==> src/rtl/uart_pkg.sv <==
// ---------------------------------------------------------------------------
// uart_pkg
// Shared definitions for the UART receive path (and the future transmit
// path): the receiver state encoding and the oversampling constants.
// No ports; imported by uart_rx_core and uart_sync_fifo.
// ---------------------------------------------------------------------------
package uart_pkg;

   // Receiver states. BREAK parks the receiver while the line is held low
   // after a framing error so a long low level cannot retrigger a frame.
   typedef enum logic [2:0] {
      IDLE,
      START,
      DATA,
      STOP,
      BREAK
   } uart_rx_state_t;

   // Ticks per bit, the tick count within the start bit at which the line
   // is sampled (mid-bit), and the number of data bits per frame.
   localparam int UART_OVERSAMPLE = 16;
   localparam int UART_MID_SAMPLE = 7;
   localparam int UART_DATA_BITS  = 8;

endpackage

==> src/rtl/uart_sync_fifo.sv <==
// ---------------------------------------------------------------------------
// uart_sync_fifo
// Small synchronous FIFO with a combinational head view. A pop on an empty
// FIFO is ignored; a push on a full FIFO is dropped unless a pop happens in
// the same cycle, in which case both take effect.
// Ports:
//   clk_i    in   clock, rising edge
//   rst_i    in   synchronous reset, active-high (empties FIFO, clears memory)
//   push_i   in   write data_i this cycle
//   pop_i    in   advance head this cycle
//   data_i   in   WIDTH-bit write data
//   head_o   out  WIDTH-bit oldest entry (meaningful only when not empty)
//   full_o   out  DEPTH entries stored
//   empty_o  out  no entries stored
// ---------------------------------------------------------------------------
module uart_sync_fifo
   import uart_pkg::*;
#(
   parameter int WIDTH = 8,
   parameter int DEPTH = 4
) (
   input  logic             clk_i,
   input  logic             rst_i,
   input  logic             push_i,
   input  logic             pop_i,
   input  logic [WIDTH-1:0] data_i,
   output logic [WIDTH-1:0] head_o,
   output logic             full_o,
   output logic             empty_o
);

   localparam int AW = (DEPTH > 1) ? $clog2(DEPTH) : 1;
   localparam logic [AW-1:0] PTR_ONE  = AW'(1);
   localparam logic [AW:0]   CNT_ONE  = (AW+1)'(1);
   localparam logic [AW:0]   CNT_FULL = (AW+1)'(DEPTH);

   logic [WIDTH-1:0] r_mem [DEPTH];
   logic [AW-1:0]    r_wrPtr;
   logic [AW-1:0]    r_rdPtr;
   logic [AW:0]      r_count;

   logic w_doPush;
   logic w_doPop;

   // The count is one bit wider than the pointers so that full and empty
   // are distinguishable when the pointers are equal. A push into a full
   // FIFO is only accepted when a pop frees a slot in the same cycle.
   always_comb begin
      empty_o  = (r_count == '0);
      full_o   = (r_count == CNT_FULL);
      w_doPop  = pop_i & ~empty_o;
      w_doPush = push_i & (~full_o | w_doPop);
      head_o   = r_mem[r_rdPtr];
   end

   // Storage and pointer update. Pointers wrap naturally because DEPTH is
   // a power of two. Memory is cleared on reset so the head reads zero
   // while the FIFO is empty after reset.
   always_ff @(posedge clk_i) begin
      if (rst_i) begin
         r_wrPtr <= '0;
         r_rdPtr <= '0;
         r_count <= '0;
         for (int i = 0; i < DEPTH; i++) begin
            r_mem[i] <= '0;
         end
      end else begin
         if (w_doPush) begin
            r_mem[r_wrPtr] <= data_i;
            r_wrPtr        <= r_wrPtr + PTR_ONE;
         end
         if (w_doPop) begin
            r_rdPtr <= r_rdPtr + PTR_ONE;
         end
         case ({w_doPush, w_doPop})
            2'b10:   r_count <= r_count + CNT_ONE;
            2'b01:   r_count <= r_count - CNT_ONE;
            default: r_count <= r_count;
         endcase
      end
   end

endmodule

==> src/rtl/uart_rx_core.sv <==
// ---------------------------------------------------------------------------
// uart_rx_core
// 8N1 UART receiver with 16x oversampling. The serial input is
// synchronised, a programmable tick generator produces the oversample
// strobe, and a small FSM validates the start bit, shifts in eight data
// bits LSB-first and checks the stop bit. Good bytes are queued in a
// receive FIFO; framing errors and overruns raise sticky flags.
// Ports:
//   clk_i        in   clock, rising edge
//   rst_i        in   synchronous reset, active-high
//   divisor_i    in   clk cycles per oversample tick (0 behaves as 1)
//   rx_i         in   asynchronous serial line, idle high
//   data_o       out  FIFO head byte, meaningful while valid_o=1
//   valid_o      out  FIFO not empty
//   rd_i         in   pop the FIFO head (ignored while valid_o=0)
//   frame_err_o  out  sticky: stop bit sampled low
//   overrun_o    out  sticky: byte completed while FIFO full
//   clr_err_i    in   clears both sticky flags (a same-cycle set wins)
//   busy_o       out  receiver FSM not idle
// ---------------------------------------------------------------------------
module uart_rx_core
   import uart_pkg::*;
#(
   parameter int FIFO_DEPTH = 4
) (
   input  logic        clk_i,
   input  logic        rst_i,
   input  logic [15:0] divisor_i,
   input  logic        rx_i,
   output logic [7:0]  data_o,
   output logic        valid_o,
   input  logic        rd_i,
   output logic        frame_err_o,
   output logic        overrun_o,
   input  logic        clr_err_i,
   output logic        busy_o
);

   localparam logic [3:0] SCNT_MID  = 4'(UART_MID_SAMPLE);
   localparam logic [3:0] SCNT_LAST = 4'(UART_OVERSAMPLE - 1);
   localparam logic [2:0] BIT_LAST  = 3'(UART_DATA_BITS - 1);

   logic                      r_sync1;
   logic                      r_sync2;
   logic                      w_rxS;

   logic [15:0]               r_tickCnt;
   logic [15:0]               w_reload;
   logic                      w_tick;

   uart_rx_state_t            r_state;
   uart_rx_state_t            w_stateNext;
   logic [3:0]                r_scnt;
   logic [3:0]                w_scntNext;
   logic [2:0]                r_bitIdx;
   logic [2:0]                w_bitIdxNext;
   logic [UART_DATA_BITS-1:0] r_shift;
   logic [UART_DATA_BITS-1:0] w_shiftNext;
   logic                      r_busy;

   logic                      w_push;
   logic                      w_frameErrSet;
   logic                      w_overrunSet;
   logic                      w_popEff;
   logic                      r_frameErr;
   logic                      r_overrun;

   logic [UART_DATA_BITS-1:0] w_fifoHead;
   logic                      w_fifoFull;
   logic                      w_fifoEmpty;

   // Two-flop synchroniser for the asynchronous serial line. Both flops
   // reset to the idle (high) level so reset never looks like a start bit.
   always_ff @(posedge clk_i) begin
      if (rst_i) begin
         r_sync1 <= 1'b1;
         r_sync2 <= 1'b1;
      end else begin
         r_sync1 <= rx_i;
         r_sync2 <= r_sync1;
      end
   end

   assign w_rxS = r_sync2;

   // Oversample tick generator. A down-counter strobes the tick when it
   // reaches zero and reloads from the divisor at that point, so a new
   // divisor value is only picked up at the next reload. A divisor of zero
   // reloads zero, giving a tick every clock just like a divisor of one.
   always_comb begin
      w_reload = (divisor_i == 16'd0) ? 16'd0 : (divisor_i - 16'd1);
      w_tick   = (r_tickCnt == 16'd0);
   end

   always_ff @(posedge clk_i) begin
      if (rst_i) begin
         r_tickCnt <= 16'd0;
      end else if (w_tick) begin
         r_tickCnt <= w_reload;
      end else begin
         r_tickCnt <= r_tickCnt - 16'd1;
      end
   end

   // Receiver next-state logic. The sample counter is cleared on entry to
   // every state. The start bit is re-checked after eight ticks (mid-bit)
   // so short glitches fall back to IDLE without touching any flag. From
   // then on every sixteenth tick lands in the middle of a bit, which is
   // where data and stop bits are sampled. A low stop bit discards the
   // byte and parks in BREAK until the line returns high.
   always_comb begin
      w_stateNext   = r_state;
      w_scntNext    = r_scnt;
      w_bitIdxNext  = r_bitIdx;
      w_shiftNext   = r_shift;
      w_push        = 1'b0;
      w_frameErrSet = 1'b0;

      case (r_state)
         IDLE: begin
            if (!w_rxS) begin
               w_stateNext = START;
               w_scntNext  = 4'd0;
            end
         end

         START: begin
            if (w_tick) begin
               if (r_scnt == SCNT_MID) begin
                  w_scntNext = 4'd0;
                  if (!w_rxS) begin
                     w_stateNext  = DATA;
                     w_bitIdxNext = 3'd0;
                  end else begin
                     w_stateNext = IDLE;
                  end
               end else begin
                  w_scntNext = r_scnt + 4'd1;
               end
            end
         end

         DATA: begin
            if (w_tick) begin
               w_scntNext = r_scnt + 4'd1;
               if (r_scnt == SCNT_LAST) begin
                  w_shiftNext  = {w_rxS, r_shift[UART_DATA_BITS-1:1]};
                  w_bitIdxNext = r_bitIdx + 3'd1;
                  if (r_bitIdx == BIT_LAST) begin
                     w_stateNext = STOP;
                     w_scntNext  = 4'd0;
                  end
               end
            end
         end

         STOP: begin
            if (w_tick) begin
               w_scntNext = r_scnt + 4'd1;
               if (r_scnt == SCNT_LAST) begin
                  w_scntNext = 4'd0;
                  if (w_rxS) begin
                     w_push      = 1'b1;
                     w_stateNext = IDLE;
                  end else begin
                     w_frameErrSet = 1'b1;
                     w_stateNext   = BREAK;
                  end
               end
            end
         end

         BREAK: begin
            if (w_rxS) begin
               w_stateNext = IDLE;
               w_scntNext  = 4'd0;
            end
         end

         default: begin
            w_stateNext = IDLE;
            w_scntNext  = 4'd0;
         end
      endcase
   end

   // Receiver state register. busy is registered from the next state so
   // it changes on exactly the same clock edge as the state itself.
   always_ff @(posedge clk_i) begin
      if (rst_i) begin
         r_state  <= IDLE;
         r_scnt   <= 4'd0;
         r_bitIdx <= 3'd0;
         r_shift  <= '0;
         r_busy   <= 1'b0;
      end else begin
         r_state  <= w_stateNext;
         r_scnt   <= w_scntNext;
         r_bitIdx <= w_bitIdxNext;
         r_shift  <= w_shiftNext;
         r_busy   <= (w_stateNext != IDLE);
      end
   end

   // Receive FIFO. The completed byte is pushed on the stop-sample tick so
   // it is visible at the head on the following clock.
   uart_sync_fifo #(
      .WIDTH (UART_DATA_BITS),
      .DEPTH (FIFO_DEPTH)
   ) u_fifo (
      .clk_i   (clk_i),
      .rst_i   (rst_i),
      .push_i  (w_push),
      .pop_i   (rd_i),
      .data_i  (r_shift),
      .head_o  (w_fifoHead),
      .full_o  (w_fifoFull),
      .empty_o (w_fifoEmpty)
   );

   // An overrun only happens when the FIFO is full and no read frees a
   // slot in the same cycle; a simultaneous read lets the byte in.
   always_comb begin
      w_popEff     = rd_i & ~w_fifoEmpty;
      w_overrunSet = w_push & w_fifoFull & ~w_popEff;
   end

   // Sticky error flags. A set in the same cycle as a clear wins so an
   // error arriving while software clears the flags is never lost.
   always_ff @(posedge clk_i) begin
      if (rst_i) begin
         r_frameErr <= 1'b0;
         r_overrun  <= 1'b0;
      end else begin
         if (w_frameErrSet) begin
            r_frameErr <= 1'b1;
         end else if (clr_err_i) begin
            r_frameErr <= 1'b0;
         end
         if (w_overrunSet) begin
            r_overrun <= 1'b1;
         end else if (clr_err_i) begin
            r_overrun <= 1'b0;
         end
      end
   end

   assign data_o      = w_fifoHead;
   assign valid_o     = ~w_fifoEmpty;
   assign frame_err_o = r_frameErr;
   assign overrun_o   = r_overrun;
   assign busy_o      = r_busy;

endmodule

==> config.mk <==
export PLATFORM = ihp-sg13g2
export DESIGN_NAME = uart_rx_core
export DESIGN_NICKNAME = d
export VERILOG_FILES = /design/src/rtl/uart_pkg.sv /design/src/rtl/uart_sync_fifo.sv /design/src/rtl/uart_rx_core.sv
export SDC_FILE = /design/constraint.sdc
export NUM_CORES = 1
export LEC_CHECK = 0
export ABC_AREA = 1
export BUFFER_PORTS_ARGS = -buffer_cell sg13g2_buf_2
export CAP_MARGIN = 20
export CORE_MARGIN = 20
export CORE_UTILIZATION = 31
export DETAILED_ROUTE_END_ITERATION = 6
export MAX_ROUTING_LAYER = Metal4
export PLACE_DENSITY = 0.51
export SKIP_CTS_REPAIR_TIMING = 1
export SLEW_MARGIN = 20
export SYNTH_ARGS = -nofsm -noshare
export SYNTH_HDL_FRONTEND = slang
export SYNTH_SLANG_ARGS = --single-unit
==> constraint.sdc <==
create_clock -name clk_i -period 3.18 [get_ports clk_i]
set_input_delay 0.795 -clock clk_i [delete_from_list [all_inputs] [get_ports clk_i]]
set_output_delay 0.795 -clock clk_i [all_outputs]
set_load 0.05 [all_outputs]
==> summary.md, run 1 <==
| Metric | Value |
|---|---|
| CTS tree | done |
| Reg2Reg Depth | 13 |
| Design area | 9400 sq um |
| Overall die height | 198 um |
| Share of Yosys cell area claimed by the top area cell type | 0.508 |
| Pwr Density | 324 nW/um^2 |
| Status | finished, violations left |
| CP Class | in2reg |
| Hold Fails Final Rpt | 0 |
| Failing checks | max-fanout violations |
| First-pass DRT Iterations | 4 |
| Placed cell area | 8650 sq um |
| Final cell count without fillers | 669 |
| WP data required | 3.35 ns |
| Sequential share of power | 0.502 |
| Filler cells | 1,576 |
| FF-to-FF setup slack | 0.54 ns |
| Die area | 39,100 sq um |
| Slew headroom | 0.837 |
| NetSw | 621 uW |
| Most frequent cell after synthesis | nand2_1 |
| Hold EP | r_sync2$_SDFF_PP1_ |
| Prevailing post-synth register cell | dfrbpq_1 |
| Row Count | 41 |
| Post-DRT Antenna Nets | 0 |
| Area growth from synthesis to layout | 22.0% |
| Crit end category | flop |
| Clk sink count | 80 |
| Yosys reg bits | 80 |
| GRT overflow | 0 |
| Final Util | 0.385 |
| Ratio of cells with drive above 1 in the final layout | 0.127 |
| Final min period | 2.79 ns |
| Ant. Diodes | 0 |
| Die width | 198 um |
| Switching Fraction | 0.204 |
| Num CTS Buffers | 17 |
| Hold path cells | 1 |
| CP max FO | 6 |
| Metal3 WL | 5680 um |
| Wire per inst | 19.9 um |
| Synth Warn # | 1 |
| Drt first-iter violations | 158 |
| Clock latency at the later pin of the worst-skew pair | 0.30 ns |
| Detailed Route WL | 13,300 um |
| Metal2 Routed Length | 7540 um |
| Final Skew | 0.0102 ns |
| Largest net degree at the start of global routing | 17 |
| Clock Path Buffers | 2 |
| H-Tree Depth | 4 |
| DRC | 0 |
| Count of cell types in the netlist | 27 |
| Hold_sp | r_sync1$_SDFF_PP1_ |
| Clk pwr share | 0.352 |
| Worst Max-Slew Pin Slew | 0.408 ns |
| CTS Root Cell | buf_8 |
| Final #Nets | 692 |
| Buffers added on ports | 32 |
| Syn avg cell area | 14.6 sq um |
| Post-Syn Area | 7710 sq um |
| Final period utilization | 0.878 |
| Post-Synthesis Cells | 528 |
| Fmax | 358 MHz |
| First-pass GRT wire length | 22,200 um |
| Core Region | 24,400 sq um |
| Top cells by count, synth | nand2_1 (94), dfrbpq_1 (80), inv_1 (61) |
| Gpl congestion | 0.633 |
| Pins over their fanout limit | 1 |
| Initial Util | 0.316 |
| Vias in the first global route | 3,779 |
| Yosys top cell by area | dfrbpq_1 |
| DP HPWL | 10,600 um |
| Worst reg2reg startpoint | r_tickCnt[0]$_SDFF_PP0_ |
| Leak Pwr | 974 nW |
| Startpoint Class | input port |
| Fin. max-slew vios | 0 |
| Ports | 33 |
| IR drop worst, VDD | 5.69 mV |
| Initial antenna violation count | 0 |
| Crit Reg-Reg Endpoint | u_fifo.r_mem[0][2]$_SDFFCE_PN0P_ |
| Hold Crit Class | reg2reg |
| Top post-synthesis cells by area | dfrbpq_1 (51%), nand2_1 (8.9%), a21oi_1 (6.1%), o21ai_1 (5.4%), inv_1 (4.3%) |
| Sequential fraction of the synthesis area | 0.508 |
| Combinational power share | 0.146 |
| Placed cell count | 652 |
| Crit path from | divisor_i[0] |
| WHS | 0.265 ns |
| Setup Total Neg Slack | 0 ns |
| Total GRT Usage | 0.0681 |
| DR vias/cell | 5.37 |
| Max_cap viols | 0 |
| Final Setup Violations | 0 |
| Total number of vias | 3,591 |
| Internal | 2.43 mW |
| # Taps | 0 |
| Metal4 wire length | 114 um |
| Worst Path Arrival | 2.96 ns |
| Reg clk slew, reported paths | 0.03 ns |
| RSZ-0062 raised after global routing | no |
-- worst max-delay path by stage --
stage / end / slack, ns / cells after the start
2_1_floorplan: r_tickCnt[0]$_SDFF_PP0_ / 0.52 / 20
3_3_place_gp: r_tickCnt[2]$_SDFF_PP0_ / 0.20 / 22
3_5_place_dp: r_tickCnt[1]$_SDFF_PP0_ / 0.08 / 22
4_1_cts: r_tickCnt[1]$_SDFF_PP0_ / 0.40 / 22
5_1_grt: r_tickCnt[1]$_SDFF_PP0_ / 0.06 / 22
6_report: r_tickCnt[2]$_SDFF_PP0_ / 0.39 / 22
-- layout make-up --
cell class / instances / area, sq um / share of cell area
Sequential cell: 80 / 3920 / 0.417
Multi-Input combinational cell: 367 / 3270 / 0.348
Tie cell: 80 / 581 / 0.0618
Timing Repair Buffer: 61 / 503 / 0.0535
Inverter: 64 / 376 / 0.0399
Clock buffer: 17 / 749 / 0.0797
-- through the flow --
step	power, mW	setup WS [ns]
global route	3.18	0.0592
global placement	1.99	0.197
CTS	3.08	0.398
floorplan	1.87	0.519
detailed placement	1.99	0.0840
finish	3.05	0.389
-- per-layer routing --
| metal | vias to the layer above | share of wire | GRT usage |
|---|---|---|---|
| Metal1 | 1997 | - | - |
| Metal2 | 1566 | 0.57 | 0.121 |
| Metal3 | 28 | 0.43 | 0.0797 |
| Metal4 | 0 | 0.0086 | 0.000685 |
| Metal5 | - | 0 | - |
-- sequential cells by signal (all words and copies together) (netlist names), named ones only --
signal and flops:
u_fifo.r_mem 32, r_tickCnt 16, r_shift 8, r_scnt 4
r_bitIdx 3, r_state 3, u_fifo.r_count 3, u_fifo.r_rdPtr 2
u_fifo.r_wrPtr 2, busy_o 1, frame_err_o 1, overrun_o 1
r_sync1 1, r_sync2 1
-- cells by family after synthesis --
group	Yosys count	synth area share
AND/OR/NAND/NOR	246	0.272
AO/OA/AOI/OAI	116	0.143
flip-flops	80	0.508
buffers and inverters	80	0.0657
XOR/XNOR	5	0.00942
other	1	0.000942
-- layout by cell type (no fill, tap or decap) --
cell,instances
a21o_1,8
o21ai_1,46
dfrbpq_1,80
a221oi_1,1
nand2b_2,8
nor2b_1,4
nor2_2,2
nand2_1,94
inv_2,1
nor3_2,3
buf_2,33
nand3_1,36
inv_8,2
and2_1,7
inv_1,61
nand4_1,5
nor2_1,44
buf_16,16
nor3_1,12
nand2_2,19
xor2_1,1
buf_8,1
a22oi_1,9
tiehi,80
nor4_1,3
xnor2_1,4
buf_1,28
a21oi_1,52
nand2b_1,9
-- power groups by stage --
stage	sequential (mW)	clock (mW)	combinational, mW
2_1_floorplan	1.54	0	0.332
3_3_place_gp	1.54	0	0.446
3_5_place_dp	1.54	0	0.447
4_1_cts	1.53	1.10	0.451
5_1_grt	1.53	1.14	0.514
6_report	1.53	1.07	0.446
-- worst max-delay path, cell delays in order --
cell and delay, ns:
buf_2 0.07, nor2_1 0.10, nand2_1 0.09, inv_1 0.05
nand2b_1 0.11, nor2_1 0.11, nand2b_1 0.11, nor2_1 0.13
nand2_1 0.11, nor2_1 0.11, nand2b_1 0.12, nor2_1 0.12
nand2b_1 0.13, nor2_1 0.10, nand2b_1 0.11, nor2_1 0.12
nand2_1 0.07, nand2_1 0.05, inv_1 0.11, buf_2 0.13
o21ai_1 0.05, a21oi_1 0.07
Note: power is estimated with default switching activity, not from simulation.
==> run 2: changes to the inputs <==
Settings changed: ABC_AREA 1 to not set, ABC_CLOCK_PERIOD_IN_PS set to 3180, CAP_MARGIN 20 to not set.
==> summary.md, run 2 <==
| Metric | Value |
|---|---|
| Combinational power share | 0.139 (-0.007) |
| Wire per inst | 23.0 um (+15%) |
| Top post-synthesis cells by area | dfrbpq_1 (49%), mux2_1 (6.4%), nand2_1 (4.3%), nor2b_1 (4.0%), mux4_1 (3.8%) |
| DRC | 0 (unchanged) |
| Final #Nets | 595 (-14%) |
| First-pass DRT Iterations | 4 (unchanged) |
| Most frequent cell after synthesis | dfrbpq_1 |
| Max_cap viols | 0 (unchanged) |
| Num CTS Buffers | 17 (unchanged) |
| Setup Total Neg Slack | 0 ns (unchanged) |
| H-Tree Depth | 4 (unchanged) |
| Top cells by count, synth | dfrbpq_1 (80), nand2_1 (47), nor2_1 (39) |
| Post-Syn Area | 7960 sq um (+3.3%) |
| Hold_sp | r_sync1$_SDFF_PP1_ |
| Metal2 Routed Length | 7050 um (-6.4%) |
| Metal4 wire length | 105 um (-7.9%) |
| Largest net degree at the start of global routing | 17 (unchanged) |
| Total GRT Usage | 0.0639 (-0.00424) |
| CP max FO | 8 (+2) |
| Die area | 40,100 sq um (+2.6%) |
| Count of cell types in the netlist | 35 (+30%) |
| Synth Warn # | 1 (unchanged) |
| Status | finished, violations left |
| Ant. Diodes | 0 (unchanged) |
| Die width | 200 um (+1.3%) |
| GRT overflow | 0 (unchanged) |
| Post-Synthesis Cells | 458 (-13%) |
| DR vias/cell | 5.80 (+8.1%) |
| Worst reg2reg startpoint | r_tickCnt[0]$_SDFF_PP0_ |
| CTS Root Cell | buf_8 |
| CTS tree | done |
| NetSw | 626 uW (+0.82%) |
| RSZ-0062 raised after global routing | no |
| Final Setup Violations | 0 (unchanged) |
| Sequential share of power | 0.507 (+0.005) |
| Tot Pwr | 3.02 mW (-0.74%) |
| Top Family by Delay on Critical Path | simple AND/OR/NAND/NOR gates |
| Fin. max-slew vios | 0 (unchanged) |
| FF-to-FF setup slack | 1.12 ns (+0.58 ns) |
| Top Registers | u_fifo.r_mem (32), r_tickCnt (16), r_shift (8) |
| WP data required | 3.35 ns (about the same) |
| Pwr Density | 321 nW/um^2 (-0.89%) |
| Initial Util | 0.321 (+0.00544) |
| First-pass GRT wire length | 21,100 um (-5.1%) |
| Final Skew | 0.0115 ns (+0.00131 ns) |
| Slew headroom | 0.743 (-0.0944) |
| Clk sink count | 80 (unchanged) |
| Pins over their fanout limit | 1 (unchanged) |
| Crit Reg-Reg Endpoint | u_fifo.r_mem[0][4]$_SDFFCE_PN0P_ |
| Final period utilization | 0.649 (-0.229) |
| Clk pwr share | 0.354 (+0.002) |
| Row Count | 41 (unchanged) |
| Internal | 2.40 mW (-1.1%) |
| Yosys top cell by area | dfrbpq_1 |
| Hold EP | r_sync2$_SDFF_PP1_ |
| Hold Fails Final Rpt | 0 (unchanged) |
| Post-DRT Antenna Nets | 0 (unchanged) |
| Total number of vias | 3,319 (-7.6%) |
| Yosys reg bits | 80 (unchanged) |
| Overall die height | 200 um (+1.3%) |
| Most flop-heavy register | u_fifo.r_mem |
| Fmax | 485 MHz (+35%) |
| CP max stage delay | 0.41 ns (+0.28 ns) |
| Core Region | 24,800 sq um (+1.5%) |
| Metal3 WL | 5990 um (+5.4%) |
| CP Class | reg2reg |
| Largest register FFs | 32 (unchanged) |
| Commonest non-fill, non-tap cells in the layout | dfrbpq_1 (80), tiehi (80), nand2_1 (47) |
| IR drop worst, VDD | 8.21 mV (+44%) |
| Syn avg cell area | 17.4 sq um (+19%) |
| Final min period | 2.06 ns (-0.729 ns) |
| Area growth from synthesis to layout | 18.3% |
| Filler cells | 1,563 (-0.82%) |
| Initial antenna violation count | 0 (unchanged) |
| Failing checks | max-fanout violations |
| DP HPWL | 9860 um (-7.1%) |
| Crit end category | flop |
| Ports | 33 (unchanged) |
| Vias in the first global route | 3,445 (-8.8%) |
| # Taps | 0 (unchanged) |
| Worst Max-Slew Pin Slew | 0.644 ns (+0.237 ns) |
| Gpl congestion | 0.626 (-1.0%) |
| Critical path cell sequence | nor4_2 -> nand4_1 -> nor3_2 -> nand2_2 -> or4_1 -> mux2_1 |
| Startpoint Class | flop |
| Clock Path Buffers | 2 (unchanged) |
| Reg2Reg Depth | 6 (-7) |
| Detailed Route WL | 13,100 um (-1.4%) |
| Leak Pwr | 1000 nW (+3.1%) |
| Crit path max-delay cell type | nand4_1 |
| Clock latency at the later pin of the worst-skew pair | 0.30 ns (about the same) |
| Drt first-iter violations | 140 (-11%) |
| Worst Path Arrival | 2.23 ns (-0.73 ns) |
| Ratio of cells with drive above 1 in the final layout | 0.103 (-0.0239) |
| Reg clk slew, reported paths | 0.03 ns (about the same) |
| Switching Fraction | 0.207 (+0.00321) |
| Hold Crit Class | reg2reg |
| Hold path cells | 1 (unchanged) |
| Share of Yosys cell area claimed by the top area cell type | 0.492 (-0.0161) |
| Buf/Inv on CP | 0 (-4) |
| Prevailing post-synth register cell | dfrbpq_1 |
| Sequential fraction of the synthesis area | 0.492 (-0.0161) |
| Buffers added on ports | 32 (unchanged) |
[run 2: changes by cell type in the layout (fill, tap and decap cells not counted), moves of 8 or more]
cell	before	now
inv_1	61	10
nand2_1	94	47
nor2b_1	4	35
mux2_1	0	28
o21ai_1	46	19
nand3_1	36	12
a21oi_1	52	33
nand2_2	19	1
mux4_1	0	8
nand2b_2	8	0
xnor2_1	4	12
[run 2: metal layers]
| layer | vias up | GRT usage | part of all wire |
|---|---|---|---|
| Metal1 | 1812 | - | - |
| Metal2 | 1478 | 0.112 | 0.54 |
| Metal3 | 29 | 0.0763 | 0.46 |
| Metal4 | 0 | 0 | 0.0080 |
| Metal5 | - | - | 0 |
[run 2: cells by family (layout without fill, tap and decap cells)]
group                  after synthesis  in the layout  synth area share
AO/OA/AOI/OAI                       69             69            0.0854
XOR/XNOR                            19             19            0.0346
AND/OR/NAND/NOR                    208            208             0.239
multiplexers                        36             36             0.102
other                                1             80          0.000912
flip-flops                          80             80             0.492
buffers and inverters               45             80            0.0456
[run 2: cell type report]
cell class | count | area (sq um) | share of cell area
Sequential cell | 80 | 3920 | 0.416
Multi-Input combinational cell | 332 | 3670 | 0.390
Timing Repair Buffer | 53 | 443 | 0.0470
Clock buffer | 17 | 749 | 0.0796
Inverter | 10 | 54.4 | 0.00578
Tie cell | 80 | 581 | 0.0617
[run 2: worst max-delay path by stage]
stage / startpoint / endpoint / depth (start not counted)
detailed placement: divisor_i[0] / r_tickCnt[5]$_SDFF_PP0_ / 8
finish: r_tickCnt[0]$_SDFF_PP0_ / u_fifo.r_mem[0][4]$_SDFFCE_PN0P_ / 6
global placement: divisor_i[0] / r_tickCnt[1]$_SDFF_PP0_ / 8
CTS: r_tickCnt[0]$_SDFF_PP0_ / u_fifo.r_mem[0][4]$_SDFFCE_PN0P_ / 6
floorplan: divisor_i[0] / r_tickCnt[14]$_SDFF_PP0_ / 6
global route: r_tickCnt[0]$_SDFF_PP0_ / u_fifo.r_mem[0][4]$_SDFFCE_PN0P_ / 6
[run 2: metrics by stage]
step	std cells	cell area (sq um)	setup slack (ns)	hold slack (ns)	util
after detailed placement	555	8670	0.933	0.271	0.350
after global routing	572	9420	0.930	0.287	0.380
after global placement	555	8670	0.974	0.270	0.350
final	572	9420	1.12	0.280	0.380
after CTS	572	9420	1.07	0.282	0.380
after floorplan	537	8530	1.33	0.266	-
[run 2: power groups by stage]
| stage | clock [mW] | combinational (mW) | sequential [mW] |
|---|---|---|---|
| final | 1.07 | 0.421 | 1.53 |
| after global routing | 1.13 | 0.474 | 1.54 |
| after CTS | 1.10 | 0.422 | 1.53 |
| after detailed placement | 0 | 0.420 | 1.54 |
| after global placement | 0 | 0.420 | 1.54 |
| after floorplan | 0 | 0.342 | 1.53 |
==> run 3: changes to the inputs <==
Settings changed: ABC_CLOCK_PERIOD_IN_PS 3180 to 1950.
Clock period 3.18 ns to 1.95 ns, I/O delays scaled along.
==> summary.md, run 3 (same netlist as run 2, synthesis figures left out) <==
| Metric | Value |
|---|---|
| Overall die height | 200 um (unchanged) |
| First-pass DRT Iterations | 4 (unchanged) |
| Hold path cells | 1 (unchanged) |
| Largest net degree at the start of global routing | 17 (unchanged) |
| Largest register FFs | 32 (unchanged) |
| Gpl congestion | 0.633 (+1.1%) |
| Buffers added on ports | 32 (unchanged) |
| Initial antenna violation count | 0 (unchanged) |
| Area growth from synthesis to layout | 19.4% |
| CP Class | reg2out |
| DRC | 0 (unchanged) |
| Worst Max-Slew Pin Slew | 0.487 ns (-0.158 ns) |
| Final #Nets | 607 (+2.0%) |
| Failing checks | max-fanout violations |
| Reg2Reg Depth | 8 (+2) |
| Filler cells | 1,558 (-0.32%) |
| Vias in the first global route | 3,549 (+3.0%) |
| Initial Util | 0.321 (unchanged) |
| Metal2 Routed Length | 6960 um (-1.3%) |
| Footprint of the multi-input gates | 3670 sq um (unchanged) |
| Fmax | 554 MHz |
| Drt first-iter violations | 121 (-14%) |
| FF-to-FF setup slack | 0.21 ns (-0.91 ns) |
| Total GRT Usage | 0.0655 (+0.00167) |
| Ratio of cells with drive above 1 in the final layout | 0.104 (+0.00131) |
| Reg clk slew, reported paths | 0.03 ns (about the same) |
| Commonest non-fill, non-tap cells in the layout | dfrbpq_1 (80), tiehi (80), nand2_1 (47) |
| DR vias/cell | 5.70 (-1.7%) |
| Setup Total Neg Slack | 0 ns (unchanged) |
| Most flop-heavy register | u_fifo.r_mem |
| First-pass GRT wire length | 21,500 um (+1.9%) |
| IR drop worst, VDD | 7.85 mV (-4.4%) |
| Final Util | 0.384 (+0.00366) |
| Startpoint Class | flop |
| Placed cell area | 8750 sq um (+0.96%) |
| Pins over their fanout limit | 1 (unchanged) |
| Design area | 9510 sq um (+0.96%) |
| Hold Crit Class | reg2reg |
| Final min period | 1.80 ns |
| Worst Path Arrival | 1.32 ns (-0.91 ns) |
| Detailed Route WL | 13,400 um (+1.6%) |
| Crit Reg-Reg Endpoint | u_fifo.r_count[0]$_SDFFE_PP0P_ |
| Final cell count without fillers | 584 (+2.1%) |
| CTS Root Cell | buf_8 |
| Final period utilization | 0.925 |
| Fin. max-slew vios | 0 (unchanged) |
| Leak Pwr | 998 nW (-0.57%) |
| Num CTS Buffers | 17 (unchanged) |
| Worst reg2reg startpoint | r_scnt[0]$_SDFFE_PP0P_ |
| Clk sink count | 80 (unchanged) |
| Total number of vias | 3,330 (+0.33%) |
| Final Setup Violations | 0 (unchanged) |
| Metal4 wire length | 84 um (-20%) |
| CP max FO | 8 (unchanged) |
| Top Registers | u_fifo.r_mem (32), r_tickCnt (16), r_shift (8) |
| Ant. Diodes | 0 (unchanged) |
| Status | finished, violations left |
| Pwr Density | 523 nW/um^2 (+63%) |
| # Taps | 0 (unchanged) |
| Crit end category | output port |
| RSZ-0062 raised after global routing | no |
| Post-DRT Antenna Nets | 0 (unchanged) |
| FF+latch area | 3920 sq um (unchanged) |
| CTS tree | done |
| Core Region | 24,800 sq um (unchanged) |
| Clock latency at the later pin of the worst-skew pair | 0.31 ns (about the same) |
| WHS | 0.280 ns (-0.000745 ns) |
| GRT overflow | 0 (unchanged) |
| H-Tree Depth | 4 (unchanged) |
| Clock Path Buffers | 2 (unchanged) |
| Slew headroom | 0.806 (+0.0629) |
| Hold Fails Final Rpt | 0 (unchanged) |
| Wire per inst | 22.9 um (-0.49%) |
| Placed cell count | 566 (+2.0%) |
| DP HPWL | 9990 um (+1.4%) |
| Hold_sp | r_sync1$_SDFF_PP1_ |
| Die width | 200 um (unchanged) |
| WP data required | 1.46 ns (-1.89 ns) |
| Final Skew | 0.0230 ns (+0.0115 ns) |
| Hold EP | r_sync2$_SDFF_PP1_ |
| Max_cap viols | 0 (unchanged) |
| Ports | 33 (unchanged) |
| Row Count | 41 (unchanged) |
| Metal3 WL | 6310 um (+5.4%) |
| Die area | 40,100 sq um (unchanged) |
## run 3: metrics by stage
| stage | setup slack [ns] | power (mW) |
|---|---|---|
| after floorplan | 0.395 | 3.06 |
| after global placement | 0.148 | 3.24 |
| after detailed placement | 0.145 | 3.24 |
| after CTS | 0.121 | 5.02 |
| after global routing | 0.0345 | 5.19 |
| final | 0.146 | 4.98 |
## run 3: worst max path at each step
stage                                 startpoint                                to  slack, ns  cells after the start
after CTS                 r_scnt[0]$_SDFFE_PP0P_  u_fifo.r_mem[1][4]$_SDFFCE_PN0P_       0.12                      7
final                                       flop                         data_o[4]       0.15                      2
after global placement    r_scnt[0]$_SDFFE_PP0P_  u_fifo.r_mem[1][3]$_SDFFCE_PN0P_       0.15                      7
after detailed placement  r_scnt[0]$_SDFFE_PP0P_  u_fifo.r_mem[1][4]$_SDFFCE_PN0P_       0.14                      7
after floorplan           r_scnt[0]$_SDFFE_PP0P_  u_fifo.r_mem[0][0]$_SDFFCE_PN0P_       0.39                      9
after global routing      r_scnt[0]$_SDFFE_PP0P_  u_fifo.r_mem[1][4]$_SDFFCE_PN0P_       0.03                      7
## run 3: power by group
group          internal (mW)  total [mW]  switching, mW
registers               2.42        2.50         0.0840
logic                  0.291       0.726          0.435
clock network           1.23        1.75          0.523
## run 3: per-layer routing
metal / GRT usage / part of all wire / vias up
Metal1: - / - / 1836
Metal4: 0 / 0.0063 / 0
Metal5: - / 0 / -
Metal3: 0.0830 / 0.47 / 18
Metal2: 0.109 / 0.52 / 1476
## run 3: final cells by class
class | count | area share
multi-input cells | 332 | 0.386
inverters | 10 | 0.00573
tie cells | 80 | 0.0611
flip-flops and latches | 80 | 0.412
repair buffers | 65 | 0.0561
clock buffers | 17 | 0.0788
## run 3: critical path, stage by stage (launching register included)
cell and delay (ns):
dfrbpq_1 0.49, mux4_1 0.36, buf_2 0.16
